**src/rtl/usr_nbit_seq.sv**
```systemverilog
// Universal N-bit shift/rotate register with a single-op path and a
// multi-cycle "shift by N" sequencer reporting busy/done.
module usr_nbit_seq #(
  parameter int WIDTH = 8,
  parameter int CW    = $clog2(WIDTH) + 1
) (
  input  logic             clk,
  input  logic             rst,
  input  logic             en,
  input  logic [2:0]       select,
  input  logic [WIDTH-1:0] d_in,
  input  logic             ser_r_in,
  input  logic             ser_l_in,
  input  logic             start,
  input  logic [CW-1:0]    shamt,
  output logic [WIDTH-1:0] q,
  output logic             so_msb,
  output logic             so_lsb,
  output logic             busy,
  output logic             done
);

  typedef enum logic {
    IDLE = 1'b0,
    RUN  = 1'b1
  } state_t;

  state_t            state;
  logic [2:0]        mode_reg;
  logic [CW-1:0]     count_reg;

  function automatic logic [WIDTH-1:0] step(
    input logic [2:0]       m,
    input logic [WIDTH-1:0] cur,
    input logic [WIDTH-1:0] din,
    input logic             sr,
    input logic             sl
  );
    logic [WIDTH-1:0] res;
    res = cur;
    case (m)
      3'b000: res = cur;
      3'b001: res = {sr, cur[WIDTH-1:1]};
      3'b010: res = {cur[WIDTH-2:0], sl};
      3'b011: res = din;
      3'b100: res = {cur[0], cur[WIDTH-1:1]};
      3'b101: res = {cur[WIDTH-2:0], cur[WIDTH-1]};
      3'b110: res = {cur[WIDTH-1], cur[WIDTH-1:1]};
      default: res = '0;
    endcase
    return res;
  endfunction

  // Only these modes make sense to repeat; anything else completes at once.
  function automatic logic is_shift(input logic [2:0] m);
    return (m == 3'b001) || (m == 3'b010) || (m == 3'b100) ||
           (m == 3'b101) || (m == 3'b110);
  endfunction

  always_ff @(posedge clk or posedge rst) begin
    if (rst) begin
      state     <= IDLE;
      q         <= '0;
      busy      <= 1'b0;
      done      <= 1'b0;
      count_reg <= '0;
      mode_reg  <= 3'b000;
    end else begin
      done <= 1'b0;
      case (state)
        RUN: begin
          // Serial inputs are sampled live on every step of the sequence.
          q         <= step(mode_reg, q, d_in, ser_r_in, ser_l_in);
          count_reg <= count_reg - CW'(1);
          if (count_reg == CW'(1)) begin
            state <= IDLE;
            busy  <= 1'b0;
            done  <= 1'b1;
          end
        end
        default: begin
          if (start) begin
            mode_reg  <= select;
            count_reg <= shamt;
            if (shamt == '0 || !is_shift(select)) begin
              done <= 1'b1;
            end else begin
              state <= RUN;
              busy  <= 1'b1;
            end
          end else if (en) begin
            q <= step(select, q, d_in, ser_r_in, ser_l_in);
          end
        end
      endcase
    end
  end

  assign so_msb = q[WIDTH-1];
  assign so_lsb = q[0];

endmodule

```
**config.mk**
```make
export PLATFORM = ihp-sg13g2
export DESIGN_NAME = usr_nbit_seq
export DESIGN_NICKNAME = d
export VERILOG_FILES = /design/src/rtl/usr_nbit_seq.sv
export SDC_FILE = /design/constraint.sdc
export NUM_CORES = 1
export LEC_CHECK = 0
export BUFFER_PORTS_ARGS = -buffer_cell sg13g2_buf_2
export CAP_MARGIN = 20
export CORE_MARGIN = 30
export CORE_UTILIZATION = 55
export DETAILED_ROUTE_END_ITERATION = 16
export PLACE_DENSITY = 0.76
export SLEW_MARGIN = 5
export SYNTH_ARGS = -nofsm -noshare
export SYNTH_HDL_FRONTEND = slang
export SYNTH_SLANG_ARGS = --single-unit
```
**constraint.sdc**
```tcl
create_clock -name clk -period 1.2 [get_ports clk]
set_input_delay 0.24 -clock clk [delete_from_list [all_inputs] [get_ports clk]]
set_output_delay 0.24 -clock clk [all_outputs]
set_load 0.03 [all_outputs]
```
## After elaboration in Yosys (flattened, before gate mapping)

Cells that the tools add are included.

| operators by class | value |
|---|---|
| multiplexer cells | 19 |
| reduce and logical (&&, ||, !) cells | 15 |
| $add $sub $neg | 1 |
| equal/unequal tests | 20 |
| bitwise logic cells | 1 |

Operators with widths:

| kind | number |
|---|---|
| $pmux 8 s7 | 2 |
| $mux 8 | 3 |
| $eq 3x3->1 const B | 6 |
| $eq 3x2->1 const B | 4 |
| $mux 1 | 12 |
| $ne 2x2->1 const B | 5 |
| $mux 4 | 2 |
| $eq 3x1->1 const B | 2 |
| $logic_not 3->1 | 2 |
| $reduce_and 6->1 | 1 |
| $logic_or 1x1->1 | 5 |
| $eq 4x1->1 const B | 1 |
| $logic_not 4->1 | 1 |
| $ne 2x1->1 const B | 2 |
| $reduce_and 4->1 | 1 |
| $reduce_bool 2->1 | 2 |
| $sub 4x1->4 const B | 1 |
| $reduce_and 3->1 | 1 |
| $reduce_and 2->1 | 1 |
| $logic_not 1->1 | 1 |
| $not 1->1 | 1 |

| word-level totals | value |
|---|---|
| register bits after elaboration | 18 |
| word-level logic and storage cells | 63 |
| bits of input ports | 21 |
| output and inout port bits | 12 |

## Depth between registers and ports, before layout

Gate-level depths: netlist of run 1.

| logic depth | value |
|---|---|
| depth in word-level cells | 10 |
| depth in mapped cells | 8 |
| depth with buffers taken out | 5 |

## Worst setup path after synthesis of run 1

No wires, ideal clock.

| path | value |
|---|---|
| path type | in2reg |
| from | input port select[0] |
| to | register q[5] |
| buffers on the path | 3 |
| setup time | 0.128 ns |
| stages on the path | 8 |
| arrival | 0.864 ns |
| setup slack | 0.208 ns |
| data required time | 1.072 ns |
| path through | buf_8 or3_1 nand3_1 and2_1 buf_4 buf_8 nand2_1 o21ai_1 |

| between the ends | value |
|---|---|
| longest elaborated chain between the ends | 5 |
| elaborated cells on any way between the ends | 13 |
| those cells by class | 7 x eq/ne; 4 x mux; 2 x reduce/logical |

Ends and longest elaborated chain:

| what | line | source |
|---|---|---|
| start, declared | 10 | `input logic [2:0] select,` |
| $eq 3x3->1 (tied with other cells) | 41 | `case (m)` |
| $pmux 8 s7 | 41 |  |
| $mux 8 | 91 | `end else if (en) begin` |
| $mux 8 | 82 | `if (start) begin` |
| $mux 8 | 70 | `case (state)` |
| end signal, assigned | 73 | `q <= step(mode_reg, q, d_in, ser_r_in, ser_l_in);` |
| end signal, assigned | 92 | `q <= step(select, q, d_in, ser_r_in, ser_l_in);` |
| end, declared | 16 | `output logic [WIDTH-1:0] q,` |

Parallel ways exist; a longest one is shown, timed or not. The select of a mux whose other input is x is not followed.
A chain may end at the register's enable or synchronous reset.

## Final worst setup path of run 1

| path | value |
|---|---|
| from | register mode_reg[1] |
| to | register q[4] |

| between the ends | value |
|---|---|
| longest elaborated chain between the ends | 3 |
| elaborated cells on any way between the ends | 11 |
| those cells by class | 7 x eq/ne; 2 x mux; 2 x reduce/logical |

Ends and longest elaborated chain:

| what | line | source |
|---|---|---|
| start, declared | 29 | `logic [2:0] mode_reg;` |
| start signal, assigned | 83 | `mode_reg <= select;` |
| $eq 3x3->1 (tied with other cells) | 41 |  |
| $pmux 8 s7 / $ne 2x2->1 (equally long branches) | n/a |  |
| $mux 8 / $reduce_and 4->1 (equally long branches) | n/a |  |

Parallel ways exist; a longest one is shown, timed or not.

==> results of run 1 <==
-- synth_stat cells, types with 5 or more instances --
| master | number |
|---|---|
| sg13g2_inv_1 | 14 |
| sg13g2_nor2b_1 | 12 |
| sg13g2_buf_1 | 5 |
| sg13g2_dfrbpq_1 | 18 |
| sg13g2_nor2_1 | 6 |
| sg13g2_nand2_1 | 16 |
| sg13g2_nand2b_1 | 11 |
| sg13g2_and2_1 | 8 |
| sg13g2_a221oi_1 | 16 |
| sg13g2_mux2_1 | 18 |
| sg13g2_o21ai_1 | 22 |
| sg13g2_buf_8 | 7 |
| sg13g2_a22oi_1 | 12 |
| sg13g2_a21oi_1 | 13 |
-- per-stage QoR --
stage	power [mW]	worst slack, ns	util, %	std cells	hold WS [ns]
2_1_floorplan	2.85	0.208	-	201	0.297
3_3_place_gp	3.19	0.0536	62.2	249	0.295
3_5_place_dp	3.21	0.0336	62.2	249	0.302
4_1_cts	3.52	0.0682	63.8	256	0.261
5_1_grt	3.78	0.0182	63.9	256	0.269
6_report	3.54	0.0991	63.9	256	0.265
-- how the worst min path moves through the flow --
stage	from	end	slack, ns	cells after the start
floorplan	count_reg[0]	count_reg[0]	0.30	1
global placement	busy	busy	0.30	2
detailed placement	busy	busy	0.30	2
CTS	shamt[1]	count_reg[1]	0.26	3
global route	shamt[1]	count_reg[1]	0.27	3
finish	shamt[1]	count_reg[1]	0.27	3
-- report_power, final --
group / switching (mW) / total [mW] / internal [mW]
clock: 0.151 / 0.309 / 0.158
sequential: 0.209 / 1.40 / 1.19
combinational: 0.986 / 1.82 / 0.839
total: 1.35 / 3.54 / 2.19
-- worst max-delay path, delay by kind of cell (launching register included) --
family	cells	cell delay, ns
AOI/OAI and AO/OA	3	0.38
buffers and inverters	1	0.14
DFF	1	0.23
muxes	1	0.18
and+or+nand+nor	1	0.07
-- area by class of cell --
type,instances,area [um^2],area share [%]
Clock buffer,5,72.6,2.21
Sequential cell,18,884,26.9
Timing Repair Buffer,65,590,18.0
Multi-Input combinational cell,152,1650,50.2
Inverter,14,76.2,2.32
Clock inverter,2,10.9,0.332
-- per-layer routing --
| metal | GRT usage, % | routed length (um) | vias up |
|---|---|---|---|
| Metal5 | 0 | 0 | - |
| Metal4 | 0 | 145 | 0 |
| Metal3 | 9.04 | 3090 | 37 |
| Metal2 | 12.7 | 3460 | 752 |
| Metal1 | - | - | 850 |
-- cells in the final DEF, fill, tap and decap left out, types with 3 or more instances in the layout --
| cell type | count |
|---|---|
| sg13g2_buf_2 | 38 |
| sg13g2_buf_1 | 24 |
| sg13g2_o21ai_1 | 22 |
| sg13g2_mux2_1 | 18 |
| sg13g2_dfrbpq_1 | 17 |
| sg13g2_inv_1 | 16 |
| sg13g2_nand2_1 | 16 |
| sg13g2_a221oi_1 | 16 |
| sg13g2_a21oi_1 | 13 |
| sg13g2_nor2b_1 | 12 |
| sg13g2_a22oi_1 | 12 |
| sg13g2_nand2b_1 | 11 |
| sg13g2_and2_1 | 8 |
| sg13g2_nor2_1 | 6 |
| sg13g2_buf_4 | 5 |
| sg13g2_nand3_1 | 3 |
| sg13g2_nor2b_2 | 3 |
| sg13g2_buf_8 | 3 |
-- repair_timing --
| action | in CTS | in global routing |
|---|---|---|
| endpoints found under the setup margin | 0 | 3 |
| setup buffers | 0 | 0 |
| gates resized for setup | 0 | 2 |
-- logic make-up (layout without fill, tap and decap cells) --
| group | Yosys count | after routing |
|---|---|---|
| DFF | 18 | 18 |
| and+or+nand+nor | 69 | 69 |
| AOI/OAI and AO/OA | 65 | 65 |
| buffers and inverters | 31 | 86 |
| muxes | 18 | 18 |
==> impl_metrics.toml, run 1 <==
[run_status]
outcome = "finished clean"

[synth]
number_of_synthesis_warnings = 1
synth_compound_gate_area_share_pct = 24.6
yosys.area_share.simple_pct = 21.5
synth_area_um2 = 2860
post_synth_xor_area_fraction_pct = 0
main_combinational_cell_family_by_area_after_synthesis = "compound AO/OA/AOI/OAI gates"
postSynth.topFlopCell = "sg13g2_dfrbpq_1"
mappedNetlistNets = 222
synth_area_leaders = "sg13g2_dfrbpq_1 (31%), sg13g2_mux2_1 (11%), sg13g2_a221oi_1 (8.1%)"
synthDominantCellAreaShare_pct = 30.8
synth.ff_latch_count = 18
synth_area_leader_cell = "sg13g2_dfrbpq_1"
synthDistinctLibCells = 25
syn-instance-count = 201
synth.yosys.seq_area_share_pct = 30.8
synth.area.mux_share_pct = 11.4
synthesis.area_per_instance_um2 = 14.2

[grt]
grt_start_max_net_pins = 9
grt_pass1_vias = 1699
antenna_found_initial = 0
grt.overflow.total = 0
grt_first_pass_wirelength_um = 10700
grt.total_usage_pct = 5.34

[setup_path]
slowest_stage = "sg13g2_dfrbpq_2"
timing.critical_path.to_type = "flop"
cp_max_fo = 7
rrSetupSlack_ns = 0.1
critPathKind = "flop to flop"
cpPeakStageDelay_ns = 0.23
critPathArrivalTime_ns = 1.17
required_time_at_the_worst_slack_endpoint_ns = 1.26
timing.reg2reg.worst_path_depth = 6
crit_path_start = "mode_reg[1]"
worst_setup_path_start_kind = "flop"
crit_path_end = "q[4]"
regToRegStartpoint = "mode_reg[1]"
critical_path.most_common_cell = "sg13g2_o21ai_1"
path_cells = "buf_2 > mux2_1 > a221oi_1 > nor2_1 > o21ai_1 > o21ai_1"
reg2reg_to = "q[4]"

[placement]
dpl-instance-area_um2 = 3190
place.gp.congestion = 0.519
port_buffers = 32
dpl.hpwl_um = 5500

[pwr]
power_per_cell_area_nw_per_um2 = 1080
vdd_ir_drop_max_uv = 10400
leakagePower_nw = 133

[cts]
clockRootBuffer = "sg13g2_buf_4"
cts_buffers = 5
path_clk_slew_ns = 0.04
cts_hold_buf = 0
cts.sinks = 18
cts_tree = "built"
clock_latency_of_the_later_clocked_register_in_the_worst_skew_pair_ns = 0.19
worst_case_clock_buffer_depth = 2
htreeDepth = 2

[final_layout]
design.final.nets = 277
syn2layout_area_growth_pct = 14.6
number_of_flip_flops_in_the_largest_register = 8
post_route_cells_drive_above_1_share_pct = 19.9
n_fill_cell = 292
post-route-cell-area_um2 = 3280
antenna_cells_inserted = 0

[sta]
final_min_period_over_clock_period_pct = 91.7
final_period_minus_worst_setup_slack_ns = 1.10
report.final.hold_viol_count = 0
max_clock_freq_ghz = 0.908
slew_violations = 0
clock_skew_ns = 0.00870
rsz0062_at_grt = "no"
setup_viol = 0
finalSetupTns_ns = 0
timing.max_slew.rel_slack_pct = 88.3
worstMarginPinSlew_ns = 0.293
fanout_violations = 0

[die]
start_util_pct = 55.7
pin_count = 33
core_region_area_um2 = 5140
num_rows = 19
die_w_um = 132
tapCellCount = 0
floorplan.die.height_um = 132
dieArea_um2 = 17500

[detailed_routing]
vias_per_cell = 6.40
route.vias.total = 1639
drt-wirelength-per-cell_um = 26.1
final_antenna_net_count = 0
detailedRoute.firstPassIterationCount = 4
dr.first_iter.drc_count = 102
detailed_route_drc_error_count = 0
drt_wl_total_um = 6690

[min_path]
min-delay-path-class = "input port to flop"

[flow_run]
drv.max_cap_violation_count = 0
Note: power is estimated with default switching activity, not from simulation.
==> run 2, diff against run 1 <==
--- a/config.mk
+++ b/config.mk
@@ -5,7 +5,7 @@
 export SDC_FILE = /design/constraint.sdc
 export NUM_CORES = 1
 export LEC_CHECK = 0
-export BUFFER_PORTS_ARGS = -buffer_cell sg13g2_buf_2
+export BUFFER_PORTS_ARGS = -buffer_cell sg13g2_buf_4
 export CAP_MARGIN = 20
 export CORE_MARGIN = 30
 export CORE_UTILIZATION = 55
==> run 2 against run 1 <==
Largest cell class unchanged. Combinational power is 5% higher. Total power increased by 3.3%. Maximum frequency shrank 1.8%. Global-route usage up 0.11 points. Critical path type unchanged. Register-to-register slack lost 0.02 ns. Final cell count decreased by 1.6%.
==> impl_metrics.toml, run 2 (synthesis results as in run 1) <==
[run_status]
outcome = "finished clean"

[die]
dieArea_um2 = 17500
floorplan.die.height_um = 132
start_util_pct = 55.7
die_w_um = 132
num_rows = 19
core_region_area_um2 = 5140
pin_count = 33
tapCellCount = 0

[min_path]
min-delay-path-class = "input port to flop"
worstHoldEndpoint = "count_reg[0]"
worst_hold_startpoint = "shamt[0]"
worst_hold_path.num_cells = 3

[detailed_routing]
dr.first_iter.drc_count = 215
drt-wirelength-per-cell_um = 27.4
detailedRoute.firstPassIterationCount = 4
vias_per_cell = 6.78
drt_wl_total_um = 6900
detailed_route_drc_error_count = 0
final_antenna_net_count = 0
route.vias.total = 1709

[final_layout]
n_fill_cell = 263
antenna_cells_inserted = 0
layout.cells.most_common = "sg13g2_buf_4"
stdcell_count = 252
final_cell_mix = "sg13g2_buf_4 (38), sg13g2_buf_1 (24), sg13g2_o21ai_1 (22), sg13g2_mux2_1 (18), sg13g2_dfrbpq_1 (17)"
design.final.nets = 273
post-route-cell-area_um2 = 3420
fin_util_pct = 66.5
post_route_cells_drive_above_1_share_pct = 19.0
number_of_flip_flops_in_the_largest_register = 8
syn2layout_area_growth_pct = 19.3

[sta]
max_clock_freq_ghz = 0.892
final.hold.worst_slack_ns = 0.253
fanout_violations = 0
finalSetupTns_ns = 0
final_min_period_over_clock_period_pct = 93.5
clock_skew_ns = 0.0110
final_period_minus_worst_setup_slack_ns = 1.12
report.final.hold_viol_count = 0
worstMarginPinSlew_ns = 0.247
setup_viol = 0
slew_violations = 0
timing.max_slew.rel_slack_pct = 90.2
rsz0062_at_grt = "no"

[cts]
path_clk_slew_ns = 0.04
clockRootBuffer = "sg13g2_buf_4"
clock_latency_of_the_later_clocked_register_in_the_worst_skew_pair_ns = 0.19
cts.sinks = 18
worst_case_clock_buffer_depth = 2
cts_tree = "built"
htreeDepth = 2
cts_buffers = 5
cts_hold_buf = 0

[setup_path]
reg2reg_to = "q[3]"
cpPeakStageDelay_ns = 0.27
slowest_stage = "sg13g2_dfrbpq_1"
critPathArrivalTime_ns = 1.18
timing.critical_path.to_type = "flop"
cp_max_fo = 8
critPathKind = "flop to flop"
worst_setup_path_start_kind = "flop"
rrSetupSlack_ns = 0.08
total_number_of_cells_along_the_worst_setup_path = 6
critical_path.most_common_cell = "sg13g2_mux2_1"
timing.reg2reg.worst_path_depth = 6
required_time_at_the_worst_slack_endpoint_ns = 1.25
worstPathBufferInverterCount = 1
timing.critical_path.max_delay_family = "flip-flops"
regToRegStartpoint = "mode_reg[0]"
path_cells = "buf_1 > nor2b_2 > mux2_1 > a221oi_1 > mux2_1 > o21ai_1"

[placement]
place.gp.congestion = 0.525
dpl.hpwl_um = 5700
port_buffers = 32
post-place-cells = 245
dpl-instance-area_um2 = 3320

[grt]
grt_start_max_net_pins = 9
antenna_found_initial = 0
grt_first_pass_wirelength_um = 10800
grt.overflow.total = 0
grt_pass1_vias = 1661
grt.total_usage_pct = 5.45

[pwr]
clkPwrFrac_pct = 8.5
leakagePower_nw = 131
power_per_cell_area_nw_per_um2 = 1070
power_report.internal_total_mw = 2.28
net-switching-power_mw = 1.37
power_frac_comb_pct = 52.3
vdd_ir_drop_max_uv = 9270
power_frac_seq_pct = 39.1
switching_share_pct = 37.5

[flow_run]
drv.max_cap_violation_count = 0
==> run 2: cell count changes in the layout (fill, tap and decap cells not counted) <==
cell / previous run / this run
sg13g2_buf_4: 5 / 38
sg13g2_nor3_2: 0 / 1
sg13g2_buf_2: 38 / 2
sg13g2_nor3_1: 2 / 1
sg13g2_buf_8: 3 / 2
==> run 2: area by class of cell <==
class / instances / area, um^2 / area share, %
Timing Repair Buffer: 61 / 719 / 21.0
Clock buffer: 5 / 72.6 / 2.12
Multi-Input combinational cell: 152 / 1650 / 48.4
Clock inverter: 2 / 10.9 / 0.319
Sequential cell: 18 / 884 / 25.9
Inverter: 14 / 76.2 / 2.23
==> run 2: repair_timing <==
| item | 4_1_cts | 5_1_grt |
|---|---|---|
| setup buffers | 0 | 0 |
| endpoints found under the hold margin | 0 | 0 |
| gates resized for setup | 0 | 2 |
| setup endpoints to repair | 0 | 4 |
==> run 2: worst register-to-register path, stage delays in order (launching register included) <==
cell and delay (ns):
sg13g2_dfrbpq_1 0.27, sg13g2_buf_1 0.13, sg13g2_nor2b_2 0.15, sg13g2_mux2_1 0.14, sg13g2_a221oi_1 0.08, sg13g2_mux2_1 0.13
sg13g2_o21ai_1 0.09
==> run 2: how the worst max path moves through the flow <==
stage               slack [ns]        start   end
floorplan                 0.21    select[0]  q[5]
global placement          0.06  mode_reg[1]  q[5]
detailed placement        0.03    select[0]  q[3]
CTS                       0.01  mode_reg[1]  q[3]
global route              0.01  mode_reg[0]  q[6]
finish                    0.08  mode_reg[0]  q[3]
==> run 2: metrics by stage <==
| stage | power [mW] | worst slack, ns |
|---|---|---|
| after floorplan | 2.85 | 0.208 |
| after global placement | 3.28 | 0.0551 |
| after detailed placement | 3.34 | 0.0310 |
| after CTS | 3.65 | 0.0119 |
| after global routing | 3.88 | 0.0121 |
| final | 3.66 | 0.0785 |
==> run 2: metal layers <==
layer | wire [um] | part of all wire [%] | vias to the layer above | GRT usage, %
Metal1 | - | - | 838 | -
Metal2 | 3510 | 51 | 780 | 14.2
Metal3 | 2890 | 42 | 91 | 8.11
Metal4 | 510 | 7.4 | 0 | 0.209
Metal5 | 0 | 0 | - | 0
==> run 2: power by group through the flow <==
stage / Sequential [mW] / Combinational [mW] / Clock [mW]
final: 1.43 / 1.91 / 0.312
after global routing: 1.46 / 2.08 / 0.338
after CTS: 1.42 / 1.91 / 0.316
after detailed placement: 1.43 / 1.91 / 0
after global placement: 1.42 / 1.86 / 0
after floorplan: 1.46 / 1.39 / 0
==> run 3, diff against run 2 <==
--- a/config.mk
+++ b/config.mk
@@ -7,6 +7,7 @@
 export LEC_CHECK = 0
 export BUFFER_PORTS_ARGS = -buffer_cell sg13g2_buf_4
 export CAP_MARGIN = 20
+export CORE_ASPECT_RATIO = 0.75
 export CORE_MARGIN = 30
 export CORE_UTILIZATION = 55
 export DETAILED_ROUTE_END_ITERATION = 16
==> run 3 against run 2 <==
Worst hold slack improved by 0.0030 ns. Via count decreased by 0.88%. Utilization rose by 2.0 points. Largest power group unchanged. Highest routed layer is now Metal5.
==> impl_metrics.toml, run 3 (synthesis results as in run 1) <==
[die]
core_region_area_um2 = 5020
pin_count = 33
tapCellCount = 0
dieArea_um2 = 17600
num_rows = 16
floorplan.die.height_um = 122
die_w_um = 143
start_util_pct = 57.0

[detailed_routing]
dr.first_iter.drc_count = 171
metal3_length_um = 3170
detailedRoute.firstPassIterationCount = 4
route.vias.total = 1694
detailed_route_drc_error_count = 0
vias_per_cell = 6.67
detail_route_metal4_wl_um = 315
final_antenna_net_count = 0
wl_metal2_um = 3580
drt-wirelength-per-cell_um = 27.9
drt_wl_total_um = 7070

[sta]
fanout_violations = 0
rsz0062_at_grt = "yes"
setup_viol = 0
slew_violations = 0
max_clock_freq_ghz = 0.879
final_period_minus_worst_setup_slack_ns = 1.14
timing.max_slew.rel_slack_pct = 89.2
final.hold.worst_slack_ns = 0.256
clock_skew_ns = 0.00384
report.final.hold_viol_count = 0
worstMarginPinSlew_ns = 0.272
final_min_period_over_clock_period_pct = 94.8

[setup_path]
critPathArrivalTime_ns = 1.20
worst_setup_path_start_kind = "flop"
timing.reg2reg.worst_path_depth = 6
reg2reg_to = "q[4]"
crit_path_start = "mode_reg[1]"
rrSetupSlack_ns = 0.06
critPathKind = "flop to flop"
cp_max_fo = 6
timing.critical_path.to_type = "flop"
required_time_at_the_worst_slack_endpoint_ns = 1.26
regToRegStartpoint = "mode_reg[1]"

[final_layout]
stdcell_count = 254
final_cell_mix = "sg13g2_buf_4 (37), sg13g2_o21ai_1 (22), sg13g2_buf_1 (22), sg13g2_mux2_1 (18), sg13g2_dfrbpq_1 (18)"
design.final.nets = 275
seq_area_um2 = 882
syn2layout_area_growth_pct = 20.2
multi_input_comb_area_um2 = 1650
n_fill_cell = 263
post_route_cells_drive_above_1_share_pct = 20.1
number_of_flip_flops_in_the_largest_register = 8
layout.cells.most_common = "sg13g2_buf_4"
antenna_cells_inserted = 0

[grt]
grt_start_max_net_pins = 9
grt_util_metal4_pct = 0
grt.metal3_usage_pct = 9.30
grt.total_usage_pct = 5.43
use_metal2_pct = 12.7
grt_pass1_vias = 1689
grt_first_pass_wirelength_um = 10900
grt.overflow.total = 0
global_route.peak_usage_layer = "Metal2"
antenna_found_initial = 0

[pwr]
power_frac_comb_pct = 53.3
leakagePower_nw = 121
net-switching-power_mw = 1.39
clkPwrFrac_pct = 8.1
vdd_ir_drop_max_uv = 20700
power_per_cell_area_nw_per_um2 = 1060
power_frac_seq_pct = 38.6
switching_share_pct = 37.9
power_report.internal_total_mw = 2.27

[cts]
worst_case_clock_buffer_depth = 2
path_clk_slew_ns = 0.04
cts_hold_buf = 0
clock_latency_of_the_later_clocked_register_in_the_worst_skew_pair_ns = 0.18
clockRootBuffer = "sg13g2_buf_4"
post-cts-setup-buffers = 0
post_cts_resized = 0
htreeDepth = 2
cts_buffers = 5
cts.sinks = 18
cts_tree = "built"

[min_path]
min-delay-path-class = "input port to flop"
worst_hold_startpoint = "shamt[1]"
worst_hold_path.num_cells = 3
worstHoldEndpoint = "count_reg[1]"

[placement]
post-place-cells = 247
place.gp.congestion = 0.514
port_buffers = 32
dpl.hpwl_um = 5890

[run_status]
outcome = "finished clean"

[flow_run]
drv.max_cap_violation_count = 0
## run 3: cell count changes in the layout (fill, tap and decap cells not counted), sizes merged
cell  previous run  this run
buf             66        68
## run 3: through the flow
stage	worst slack, ns	cell area (um^2)	setup TNS (ns)	util [%]	power [mW]
3_5_place_dp	0.0235	3350	0	66.8	3.33
5_1_grt	-0.00798	3440	-0.0152	68.5	3.88
6_report	0.0629	3440	0	68.5	3.66
3_3_place_gp	0.0615	3350	0	66.8	3.28
4_1_cts	0.0549	3440	0	68.4	3.64
2_1_floorplan	0.208	2860	0	-	2.85
## run 3: worst max-delay path, cell delays in order, from the launching register on
cell             delay (ns)
sg13g2_dfrbpq_1        0.25
sg13g2_buf_1           0.17
sg13g2_mux2_1          0.19
sg13g2_a221oi_1        0.18
sg13g2_nor2_1          0.07
sg13g2_o21ai_1         0.10
sg13g2_o21ai_1         0.07
## run 3: worst max-delay path by stage
stage                      end  slack [ns]  cells past startpoint
after floorplan           q[5]        0.21                      8
after global placement    q[4]        0.06                      7
after detailed placement  q[7]        0.02                      7
after CTS                 q[4]        0.05                      6
after global routing      q[3]      -0.008                      6
final                     q[4]        0.06                      6
## run 3: routing by layer
metal | vias to the layer above | share of wire, %
Metal5 | - | 0.071
Metal3 | 72 | 45
Metal2 | 779 | 51
Metal4 | 2 | 4.5
Metal1 | 841 | -
## run 3: power groups by stage
stage	combinational, mW	sequential (mW)	clock, mW
floorplan	1.39	1.46	0
global placement	1.88	1.40	0
detailed placement	1.92	1.42	0
CTS	1.93	1.41	0.304
global route	2.11	1.44	0.323
finish	1.95	1.41	0.296
## run 3: area by class of cell
type                       count  area share (%)
multi-input combinational    152            47.9
timing repair buffer          63            21.8
clock inverter                 2           0.316
inverter                      14            2.22
clock buffer                   5            2.11
sequential                    18            25.6
